$ cat src/rtl/aurora_ll_gen_pkg.sv
// aurora_ll_gen_pkg: payload modes, FSM encoding and PRBS helpers shared by the LocalLink generator
package aurora_ll_gen_pkg;
  typedef enum logic [1:0] {MODE_WALK = 2'b00, MODE_CNT = 2'b01, MODE_PRBS = 2'b10} mode_e;
  typedef enum logic [1:0] {ST_IDLE, ST_DATA, ST_GAP} state_e;
  localparam logic [15:0] PRBS_SEED = 16'hACE1;
  // x^16+x^14+x^13+x^11+1, shifting toward bit 0
  function automatic logic [15:0] lfsr_step(input logic [15:0] s);
    return {s[0] ^ s[2] ^ s[3] ^ s[5], s[15:1]};
  endfunction
  function automatic mode_e norm_mode(input logic [1:0] m);
    return m == 2'b11 ? MODE_WALK : mode_e'(m);
  endfunction
endpackage

$ cat src/rtl/aurora_ll_pattern_src.sv
// aurora_ll_pattern_src: walking-one, counter and PRBS registers with a registered payload mux
module aurora_ll_pattern_src
  import aurora_ll_gen_pkg::*;
#(
  parameter int DATA_WIDTH = 16
) (
  input  logic                  USER_CLK,
  input  logic                  RESET,
  input  logic                  adv,
  input  logic                  load,
  input  mode_e                 mode_sel,
  output logic [DATA_WIDTH-1:0] data
);
  localparam logic [DATA_WIDTH-1:0] ONE = {{(DATA_WIDTH-1){1'b0}}, 1'b1};
  logic [DATA_WIDTH-1:0] walk_q, walk_n, cnt_q, cnt_n;
  logic [15:0] lfsr_q, lfsr_n;
  mode_e mode_q, mode_n;
  // only the active pattern advances, so a mode change resumes the new pattern where it left off
  always_comb begin
    walk_n = adv && mode_q == MODE_WALK ? {walk_q[0], walk_q[DATA_WIDTH-1:1]} : walk_q;
    cnt_n  = adv && mode_q == MODE_CNT ? cnt_q + ONE : cnt_q;
    lfsr_n = adv && mode_q == MODE_PRBS ? lfsr_step(lfsr_q) : lfsr_q;
    mode_n = load ? mode_sel : mode_q;
  end
  always_ff @(posedge USER_CLK) begin
    if (RESET) begin
      walk_q <= ONE;
      cnt_q  <= '0;
      lfsr_q <= PRBS_SEED;
      mode_q <= MODE_WALK;
      data   <= ONE;
    end else begin
      walk_q <= walk_n;
      cnt_q  <= cnt_n;
      lfsr_q <= lfsr_n;
      mode_q <= mode_n;
      data   <= mode_n == MODE_CNT ? cnt_n : mode_n == MODE_PRBS ? {(DATA_WIDTH/16){lfsr_n}} : walk_n;
    end
  end
endmodule

$ cat src/rtl/aurora_ll_pattern_gen.sv
// aurora_ll_pattern_gen: LocalLink TX frame generator with fixed/sweep length, gap control and traffic counters
module aurora_ll_pattern_gen
  import aurora_ll_gen_pkg::*;
#(
  parameter int DATA_WIDTH = 16,
  parameter int REM_WIDTH  = 1,
  parameter int LEN_WIDTH  = 8,
  parameter int IFG_WIDTH  = 4
) (
  input  logic                 USER_CLK,
  input  logic                 RESET,
  input  logic                 ENABLE,
  input  logic [1:0]           MODE,
  input  logic                 FIXED_LEN,
  input  logic [LEN_WIDTH-1:0] LEN_CFG,
  input  logic [IFG_WIDTH-1:0] IFG_CFG,
  output logic [0:DATA_WIDTH-1] TX_D,
  output logic [REM_WIDTH-1:0] TX_REM,
  output logic                 TX_SOF_N,
  output logic                 TX_EOF_N,
  output logic                 TX_SRC_RDY_N,
  input  logic                 TX_DST_RDY_N,
  output logic [31:0]          FRAME_CNT,
  output logic [31:0]          WORD_CNT
);
  localparam logic [LEN_WIDTH:0] LEN_ONE = {{LEN_WIDTH{1'b0}}, 1'b1};
  localparam logic [LEN_WIDTH:0] LEN_MAX = {1'b1, {LEN_WIDTH{1'b0}}};
  localparam logic [IFG_WIDTH-1:0] IFG_ONE = {{(IFG_WIDTH-1){1'b0}}, 1'b1};
  state_e st_q, st_n;
  logic fixed_q, fixed_n, xfer, eof_x, ld, in_data_n, last_n;
  logic [LEN_WIDTH:0] len_q, len_n, sweep_q, sweep_n, idx_q, idx_n;
  logic [IFG_WIDTH-1:0] ifg_q, ifg_n, gap_q, gap_n;
  logic [31:0] frame_n;
  logic [DATA_WIDTH-1:0] pat_d;
  // ld marks every point where a new frame's configuration is sampled
  always_comb begin
    xfer      = st_q == ST_DATA && !TX_DST_RDY_N;
    eof_x     = xfer && idx_q == len_q;
    ld        = st_q == ST_IDLE || (st_q == ST_GAP && gap_q == IFG_ONE) || (eof_x && ifg_q == '0);
    sweep_n   = eof_x && !fixed_q ? (sweep_q == LEN_MAX ? LEN_ONE : sweep_q + LEN_ONE) : sweep_q;
    fixed_n   = ld ? FIXED_LEN : fixed_q;
    ifg_n     = ld ? IFG_CFG : ifg_q;
    len_n     = !ld ? len_q : FIXED_LEN ? {1'b0, LEN_CFG} + LEN_ONE : sweep_n;
    idx_n     = ld ? LEN_ONE : xfer ? idx_q + LEN_ONE : idx_q;
    gap_n     = eof_x ? ifg_q : st_q == ST_GAP ? gap_q - IFG_ONE : gap_q;
    st_n      = ld ? (ENABLE ? ST_DATA : ST_IDLE) : eof_x ? ST_GAP : st_q;
    frame_n   = FRAME_CNT + 32'(eof_x);
    in_data_n = st_n == ST_DATA;
    last_n    = in_data_n && idx_n == len_n;
  end
  always_ff @(posedge USER_CLK) begin
    if (RESET) begin
      st_q         <= ST_IDLE;
      fixed_q      <= 1'b1;
      len_q        <= LEN_ONE;
      sweep_q      <= LEN_ONE;
      idx_q        <= LEN_ONE;
      ifg_q        <= '0;
      gap_q        <= '0;
      FRAME_CNT    <= '0;
      WORD_CNT     <= '0;
      TX_SRC_RDY_N <= 1'b1;
      TX_SOF_N     <= 1'b1;
      TX_EOF_N     <= 1'b1;
      TX_REM       <= '1;
    end else begin
      st_q         <= st_n;
      fixed_q      <= fixed_n;
      len_q        <= len_n;
      sweep_q      <= sweep_n;
      idx_q        <= idx_n;
      ifg_q        <= ifg_n;
      gap_q        <= gap_n;
      FRAME_CNT    <= frame_n;
      WORD_CNT     <= WORD_CNT + 32'(xfer);
      TX_SRC_RDY_N <= !in_data_n;
      TX_SOF_N     <= !(in_data_n && idx_n == LEN_ONE);
      TX_EOF_N     <= !last_n;
      TX_REM       <= last_n && !fixed_n ? frame_n[REM_WIDTH-1:0] : '1;
    end
  end
  aurora_ll_pattern_src #(.DATA_WIDTH(DATA_WIDTH)) u_src (
    .USER_CLK(USER_CLK),
    .RESET(RESET),
    .adv(xfer),
    .load(ld),
    .mode_sel(norm_mode(MODE)),
    .data(pat_d)
  );
  assign TX_D = pat_d;
endmodule

$ cat config.mk
export PLATFORM = asap7
export DESIGN_NAME = aurora_ll_pattern_gen
export DESIGN_NICKNAME = d
export VERILOG_FILES = /design/src/rtl/aurora_ll_gen_pkg.sv /design/src/rtl/aurora_ll_pattern_src.sv /design/src/rtl/aurora_ll_pattern_gen.sv
export SDC_FILE = /design/constraint.sdc
export NUM_CORES = 1
export LEC_CHECK = 0
export BUFFER_PORTS_ARGS = -buffer_cell BUFx4_ASAP7_75t_R
export CAP_MARGIN = 20
export CORE_UTILIZATION = 45
export CORNER = BC
export DETAILED_ROUTE_END_ITERATION = 12
export PLACE_DENSITY_LB_ADDON = 0.2
export SYNTH_ARGS = -nofsm -noshare
export SYNTH_HDL_FRONTEND = slang
export SYNTH_SLANG_ARGS = --single-unit
$ cat constraint.sdc
# times in ps, capacitances in fF
create_clock -name USER_CLK -period 437 [get_ports USER_CLK]
set_input_delay 87.4 -clock USER_CLK [delete_from_list [all_inputs] [get_ports USER_CLK]]
set_output_delay 87.4 -clock USER_CLK [all_outputs]
set_load 2 [all_outputs]
==> results of run 1 <==
power by group:
group	total (mW)	internal, mW	leakage (nW)	switching (mW)
Clock	0.556	0.304	5.13	0.252
Combinational	0.146	0.0690	62.1	0.0767
Sequential	0.626	0.616	27.6	0.00974
Total	1.33	0.989	94.9	0.338
final timing paths:
check	slack, ps	endpoint	cells past startpoint	startpoint
worst max-delay path	58	u_src.data[9]	9	idx_q[4]
worst min-delay path	42	sweep_q[8]	2	sweep_q[8]
worst min register to register	42	sweep_q[8]	2	sweep_q[8]
worst max register to register	58	u_src.data[9]	9	idx_q[4]
metal layers:
metal / track usage, % / vias up / share of wire [%] / wire [um]
M7: 0 / - / 0 / 0
M6: 0 / 0 / 0 / 0
M5: 1.720 / 0 / 2.3 / 54
M4: 3.024 / 62 / 9.3 / 216
M3: 15.12 / 390 / 45 / 1042
M2: 20.17 / 4387 / 43 / 1001
M1: - / 3367 / - / -
cell usage after synthesis, types with 3 or more instances:
cell type | number | area, um^2
AND2x2 | 84 | 7.348
AND3x1 | 62 | 5.424
AND4x1 | 7 | 0.7144
AO21x1 | 31 | 2.712
AO22x1 | 18 | 2.362
AO31x2 | 3 | 0.6998
AOI21x1 | 20 | 2.333
AOI22x1 | 4 | 0.5832
BUFx2 | 39 | 2.843
BUFx3 | 4 | 0.3499
DFFHQNx1 | 172 | 50.16
INVx1 | 123 | 5.380
NAND2x1 | 53 | 4.636
NOR2x1 | 36 | 3.149
NOR3x1 | 6 | 0.9623
OA211x2 | 15 | 1.750
OA21x2 | 27 | 2.756
OAI21x1 | 23 | 2.683
OR2x2 | 36 | 3.149
OR3x1 | 53 | 4.636
OR4x1 | 34 | 3.470
OR5x1 | 21 | 2.449
XNOR2x2 | 47 | 7.538
XOR2x2 | 19 | 3.047
critical path: stages (launching register included):
cell and delay, ps:
DFFHQNx1 50, XOR2x2 27, OR4x1 43, OR3x1 39, OR3x1 43, AO21x1 27, OA211x2 50, NOR2x1 41
AO22x1 29, AO22x1 16
kinds of logic (layout without fill, tap and decap cells):
family	Yosys count	in the layout	synth area share [%]
AO/OA/AOI/OAI	152	152	14.23
buffers and inverters	169	268	7.179
flip-flops	172	172	40.35
XOR/XNOR	69	69	8.938
AND/OR/NAND/NOR	396	396	29.30
area by class of cell:
| cell class | count | area (um^2) |
|---|---|---|
| Fill cell | 1401 | 131.0 |
| Multi-Input combinational cell | 617 | 65.22 |
| Sequential cell | 172 | 50.16 |
| Timing Repair Buffer | 112 | 11.28 |
| Inverter | 124 | 5.453 |
| Clock buffer | 21 | 4.432 |
| Tap cell | 122 | 3.558 |
| Clock inverter | 11 | 1.939 |
state kept, by name, summed over array words and instances (netlist names), 4 cells and up:
signal,count
FRAME_CNT,32
WORD_CNT,32
u_src.cnt_q,16
u_src.data,16
u_src.lfsr_q,16
u_src.walk_q,16
idx_q,9
len_q,9
sweep_q,9
gap_q,4
ifg_q,4
==> metrics.csv, run 1 <==
metric;value;unit
first-pass iteration count of the detailed router;4;
pre-CTS WS;35.16;ps
vias in the first global route;7597;
Top FF cell, synth;DFFHQNx1;
fin area;142.0;um^2
# clock sinks;172;
cts hold-fix bufs;0;
Mapped Cells;958;
Final ANT Viol Nets;0;
pin count of the biggest net entering global routing;41;
FF+latch count, synth;172;
asr flop ratio synth;0;%
Overall Power;1.328;mW
setup ws final;57.58;ps
vias per std cell;6.960;
WHS;42.19;ps
Max Cap Viol;0;
Post-DP HPWL;1.682;mm
Clock transition at path regs;14;ps
Finished Layout Cells;1179;
CTS resizes;0;
Rows;61;
Clk Latency, worst-skew pair;65;ps
die area;346.7;um^2
global-route wire length before repair;3.681;mm
VDD IR max;4.119;mV
area post-placement;135.7;um^2
Post-Syn Nets;977;
minimum clock period;379.4;ps
final routed DRC violation total;0;
crit path capture type;flip-flop;
Max Fanout on Critical Path;19;
most frequent cells in the layout;DFFHQNx1 (172), INVx1 (122), BUFx4 (103);
relative slew slack;59.92;%
H-tree levels;4;
Mean Syn Cell Area;0.1297;um^2
commonest non-fill, non-tap cell in the layout;DFFHQNx1;
initial DRC count;208;
CTS tree;done;
routability cong.;0.5754;
Overflow after GRT;0;
CTS root buffer;BUFx4;
setup bufs post-CTS;0;
Core Util, Final;52.02;%
share of post-route cells with drive strength above 1;36.33;%
PortBufs;102;
Leakage;94.88;nW
worst hold path type;reg -> reg;
Routed wire per std cell;1.963;um
RSZ-0062 raised after global routing;no;
Setup-failing EPs final;0;
YS warnings;1;
fmax;2636;MHz
cts bufs inserted;17;
die height;18.62;um
Die Width;18.62;um
Fin. Hold Viols;0;
run status;finished, final reports clean;
Netlist cell types;38;
final wirelength;2.314;mm
initial cell density of the core;45.52;%
period utilization;86.82;%
via count;8206;
crit path launch type;flip-flop;
PD cells;9347;mW/mm^2
kind of critical path;reg -> reg;
register area share after synthesis;40.35;%
GRT Overall Usage;8.136;%
ANT cells;0;
synthesized area;124.3;um^2
core area;273.0;um^2
worst clock skew;4.887;ps
IO Count;103;
synthesis-to-layout area growth;14.28;%
critical path data required time;492;ps
Worst Path Arrival;435;ps
max-slew violation count;0;
Slew @ Worst Pin;128.3;ps
placed cell count;1147;
Total Nets Final;1063;
worst-case clock buffer depth;2;
Setup TNS Final;0;ps
Note: power is estimated with default switching activity, not from simulation.
==> run 2: changes to the inputs <==
--- a/config.mk
+++ b/config.mk
@@ -5,8 +5,9 @@
 export SDC_FILE = /design/constraint.sdc
 export NUM_CORES = 1
 export LEC_CHECK = 0
-export BUFFER_PORTS_ARGS = -buffer_cell BUFx4_ASAP7_75t_R
-export CAP_MARGIN = 20
+export BUFFER_PORTS_ARGS = -buffer_cell BUFx2_ASAP7_75t_R
+export CAP_MARGIN = 0
+export CORE_MARGIN = 1.2
 export CORE_UTILIZATION = 45
 export CORNER = BC
 export DETAILED_ROUTE_END_ITERATION = 12
==> metrics.csv, run 2 (same netlist as run 1, synthesis figures left out) <==
metric;value;unit;change
run status;finished, final reports clean;;
Final ANT Viol Nets;0;;unchanged
critical path data required time;491;ps;-2 ps
final wirelength;2.319;mm;+0.22%
first-pass iteration count of the detailed router;3;;-1
cts bufs inserted;17;;unchanged
synthesis-to-layout area growth;13.36;%;
IO Count;103;;unchanged
Overflow after GRT;0;;unchanged
Fin. Hold Viols;0;;unchanged
clock group share of total power;46.1;%;+4.2 points
final routed DRC violation total;0;;unchanged
Max Fanout on Critical Path;19;;unchanged
GRT Overall Usage;7.745;%;-0.39 points
Overall Power;1.420;mW;+7.0%
die height;19.02;um;+2.1%
Setup TNS Final;0;ps;unchanged
Internal;1.057;mW;+6.8%
M3 routed WL;1.030;mm;-1.2%
worst-case clock buffer depth;2;;unchanged
kind of critical path;reg -> reg;;
Leakage;92.19;nW;-2.8%
RSZ-0062 raised after global routing;no;;
period utilization;87.90;%;+1.1 points
relative slew slack;61.58;%;+1.7 points
PD cells;10080;mW/mm^2;+7.8%
VDD IR max;5.392;mV;+31%
share of post-route cells with drive strength above 1;36.33;%;unchanged
pre-CTS WS;34.60;ps;-0.5549 ps
max-slew violation count;0;;unchanged
Max Cap Viol;0;;unchanged
cts hold-fix bufs;0;;unchanged
wire length on M4;185;um;-14%
via count;8197;;-0.11%
CTS resizes;0;;unchanged
worst clock skew;4.579;ps;-0.3077 ps
commonest non-fill, non-tap cell in the layout;DFFHQNx1;;
H-tree levels;4;;unchanged
WHS;40.85;ps;-1.339 ps
CTS tree;done;;
crit path capture type;flip-flop;;
Worst Path Arrival;438;ps;+3 ps
Routed wire per std cell;1.970;um;+0.39%
Logic pwr share;9.9;%;-1.1 points
die area;361.7;um^2;+4.3%
fmax;2603;MHz;-1.2%
minimum clock period;384.1;ps;+4.709 ps
initial cell density of the core;46.43;%;+0.91 points
M2 WL;1.047;mm;+4.6%
PortBufs;102;;unchanged
Clock transition at path regs;15;ps;about the same
CTS root buffer;BUFx4;;
core area;267.7;um^2;-2.0%
setup bufs post-CTS;0;;unchanged
setup ws final;52.87;ps;-4.709 ps
vias per std cell;6.964;;about the same
worst hold path type;in -> reg;;
Seq pwr share;44.0;%;-3.1 points
ANT cells;0;;unchanged
Slew @ Worst Pin;122.9;ps;-5.320 ps
NetSw;0.3629;mW;+7.3%
Setup-failing EPs final;0;;unchanged
Post-DP HPWL;1.708;mm;+1.6%
crit path launch type;flip-flop;;
Largest regs;FRAME_CNT x32, WORD_CNT x32;;
most frequent cells in the layout;DFFHQNx1 (172), INVx1 (122), BUFx2 (102);;
pin count of the biggest net entering global routing;42;;+2.4%
Rows;60;;-1.6%
max layer used;M5;;
vias in the first global route;7635;;+0.50%
Die Width;19.02;um;+2.1%
Total Nets Final;1063;;unchanged
# clock sinks;172;;unchanged
global-route wire length before repair;3.694;mm;+0.35%
initial DRC count;185;;-11%
Clk Latency, worst-skew pair;64;ps;about the same
Sw Share;25.56;%;+0.072 points
routability cong.;0.5473;;-4.9%
## run 2: cell count changes in the layout (fill, tap and decap cells not counted), moves of 2 or more
cell	before	now
BUFx4	103	1
BUFx24	2	4
CKINVDCx8	0	2
INVx3	4	0
BUFx2	1	102
CKINVDCx6p67	0	2
## run 2: final timing paths
path / start / to / slack [ps] / cells past startpoint
min: IFG_CFG[0] / ifg_q[0] / 41 / 3
max: idx_q[0] / u_src.data[5] / 53 / 9
max reg2reg: idx_q[0] / u_src.data[5] / 53 / 9
min reg2reg: sweep_q[8] / sweep_q[8] / 42 / 2
## run 2: stage by stage
step           instance area (um^2)  cells  util [%]
4_1_cts                       140.9   1177     52.64
5_1_grt                       140.9   1177     52.64
3_5_place_dp                  132.6   1145     49.55
6_report                      140.9   1177     52.64
2_1_floorplan                 124.3    958         -
3_3_place_gp                  132.6   1145     49.55
## run 2: metal layers
metal,track usage [%],vias up
M7,0,-
M6,0,0
M5,1.804,0
M4,2.688,66
M3,14.21,355
M2,19.36,4409
M1,-,3367
## run 2: power groups by stage
stage | registers, mW | clock network (mW) | logic [mW]
2_1_floorplan | 0.644 | 0 | 0.120
3_3_place_gp | 0.646 | 0 | 0.140
3_5_place_dp | 0.646 | 0 | 0.140
4_1_cts | 0.626 | 0.661 | 0.141
5_1_grt | 0.626 | 0.680 | 0.147
6_report | 0.625 | 0.654 | 0.140
## run 2: critical path: stages (launching register included)
cell      delay (ps)
DFFHQNx1          48
XOR2x2            26
OR4x1             47
OR3x1             39
OR3x1             44
AO21x1            27
OA211x2           49
NOR2x1            40
AO22x1            28
AO22x1            16
## run 2: final cells by class
class                      instances  area (um^2)
clock buffer                      22        5.351
tap                              120        3.499
sequential                       172        50.16
inverter                         124        5.453
fill                            1378        126.8
timing repair buffer             112        8.311
multi-input combinational        617        65.22
clock inverter                    10        2.916
==> run 3: changes to the inputs <==
--- a/config.mk
+++ b/config.mk
@@ -7,11 +7,13 @@
 export LEC_CHECK = 0
 export BUFFER_PORTS_ARGS = -buffer_cell BUFx2_ASAP7_75t_R
 export CAP_MARGIN = 0
+export CORE_ASPECT_RATIO = 0.7
 export CORE_MARGIN = 1.2
 export CORE_UTILIZATION = 45
 export CORNER = BC
 export DETAILED_ROUTE_END_ITERATION = 12
 export PLACE_DENSITY_LB_ADDON = 0.2
+export RECOVER_POWER = 50
 export SYNTH_ARGS = -nofsm -noshare
 export SYNTH_HDL_FRONTEND = slang
 export SYNTH_SLANG_ARGS = --single-unit
==> metrics.csv, run 3 (same netlist as run 1, synthesis figures left out) <==
metric;value;unit;change
run status;finished, final reports clean;;
Total Nets Final;1064;;+0.094%
Setup TNS Final;0;ps;unchanged
clock group share of total power;40.8;%;-5.3 points
VDD IR max;2.696;mV;-50%
relative slew slack;40.15;%;-21 points
Leakage;90.40;nW;-1.9%
initial cell density of the core;46.46;%;about the same
Internal;0.9896;mW;-6.4%
M2 WL;1.160;mm;+11%
crit path launch type;flip-flop;;
CTS root buffer;BUFx4;;
Largest regs;FRAME_CNT x32, WORD_CNT x32;;
most frequent cells in the layout;DFFHQNx1 (172), INVx1 (124), BUFx2 (107);;
Final ANT Viol Nets;0;;unchanged
commonest non-fill, non-tap cell in the layout;DFFHQNx1;;
Max Cap Viol;0;;unchanged
final routed DRC violation total;0;;unchanged
CTS tree;done;;
routability cong.;0.5336;;-2.5%
Max Fanout on Critical Path;10;;-9
critical path data required time;487;ps;-4 ps
fmax;2595;MHz;-0.30%
Die Width;22.26;um;+17%
PortBufs;102;;unchanged
wire length on M4;210;um;+14%
FF/Latch Area;50.16;um^2;unchanged
IO Count;103;;unchanged
reg-to-reg slack, setup;52;ps;about the same
# clock sinks;172;;unchanged
core area;267.5;um^2;about the same
period utilization;88.17;%;+0.27 points
Rows;50;;-17%
worst-case clock buffer depth;2;;unchanged
Multi-input gate area;65.20;um^2;about the same
RSZ-0062 raised after global routing;no;;
NetSw;0.3093;mW;-15%
critical path's top delay family;simple AND/OR/NAND/NOR gates;;
M3 routed WL;946;um;-8.2%
CP max stage delay;53;ps;+4 ps
GRT Overall Usage;8.018;%;+0.27 points
final wirelength;2.394;mm;+3.2%
setup bufs post-CTS;0;;unchanged
H-tree levels;4;;unchanged
worst clock skew;4.779;ps;+0.2005 ps
Logic pwr share;10.9;%;+1.0 points
Clock transition at path regs;13;ps;-2 ps
cts hold-fix bufs;0;;unchanged
area post-placement;132.1;um^2;-0.37%
CP Cell Sequence;INVx1 -> OR5x1 -> OR5x1 -> OR5x1 -> OR5x1 -> OR5x1 -> OR2x2 -> XNOR2x2 -> NOR2x1;;
share of post-route cells with drive strength above 1;35.98;%;-0.34 points
Fin. Hold Viols;0;;unchanged
Routed wire per std cell;2.071;um;+5.1%
global-route wire length before repair;3.755;mm;+1.7%
crit path capture type;flip-flop;;
die height;16.31;um;-14%
Worst Path Arrival;435;ps;-3 ps
slowest CP cell;OR5x1;;
minimum clock period;385.3;ps;+1.166 ps
kind of critical path;reg -> reg;;
Overall Power;1.299;mW;-8.5%
cell repeated most along the worst path;OR5x1;;
Setup-failing EPs final;0;;unchanged
PD cells;9467;mW/mm^2;-6.1%
worst hold path type;in -> reg;;
Overflow after GRT;0;;unchanged
Filler Cell Count;1364;;-1.0%
WHS;38.99;ps;-1.860 ps
vias per std cell;7.123;;+2.3%
max-slew violation count;0;;unchanged
pin count of the biggest net entering global routing;62;;+48%
Clk Latency, worst-skew pair;65;ps;+2 ps
Sw Share;23.81;%;-1.7 points
Slew @ Worst Pin;191.5;ps;+68.60 ps
Post-DP HPWL;1.760;mm;+3.1%
CP bufs+invs;1;;+1
Seq pwr share;48.3;%;+4.3 points
ANT cells;0;;unchanged
initial DRC count;213;;+15%
vias in the first global route;7398;;-3.1%
via count;8234;;+0.45%
fin area;137.2;um^2;-2.6%
CTS resizes;0;;unchanged
die area;363.0;um^2;+0.36%
Core Util, Final;51.29;%;-1.4 points
synthesis-to-layout area growth;10.39;%;
cts bufs inserted;17;;unchanged
first-pass iteration count of the detailed router;3;;unchanged
-- run 3: changes by cell type in the layout (fill, tap and decap cells not counted), moves of 3 or more --
cell and change:
CKINVDCx5p33 -3, BUFx12 +3, BUFx4f +4, BUFx24 -4
BUFx2 +5
-- run 3: layout make-up --
class                   count  share of cell area (%)
well taps                 100                   2.125
multi-input cells         617                   47.52
flip-flops and latches    172                   36.55
clock inverters             3                  0.1806
clock buffers              27                   3.581
repair buffers            113                   6.089
inverters                 124                   3.953
-- run 3: per-stage QoR --
stage,setup slack (ps),std cells
CTS,67.73,1156
global placement,35.12,1126
detailed placement,33.68,1126
finish,51.71,1156
floorplan,63.55,958
global route,42.74,1156
-- run 3: final timing paths --
check | from | end | cells after the start
max | st_q[1] | WORD_CNT[31] | 9
min | IFG_CFG[0] | ifg_q[0] | 3
max reg2reg | st_q[1] | WORD_CNT[31] | 9
min reg2reg | sweep_q[8] | sweep_q[8] | 2
-- run 3: worst register-to-register path, delay by kind of cell (launching register included) --
family	cells	stage delay, ps
xor gates and xnor gates	1	19
buffers and inverters	1	32
DFF	1	51
and+or+nand+nor	7	271
-- run 3: power groups by stage --
stage               Clock [mW]  Combinational [mW]  Sequential, mW
floorplan                    0               0.120           0.644
global placement             0               0.142           0.646
detailed placement           0               0.142           0.646
CTS                      0.537               0.142           0.628
global route             0.556               0.148           0.627
finish                   0.530               0.142           0.627
-- run 3: layer usage --
metal / track usage (%) / share of wire, % / up-vias
M2: 21.27 / 48 / 4424
M4: 3.429 / 8.8 / 86
M5: 2.146 / 3.2 / 0
M1: - / - / 3368
M6: 0 / 0 / 0
M3: 12.71 / 40 / 356
M7: 0 / 0 / -
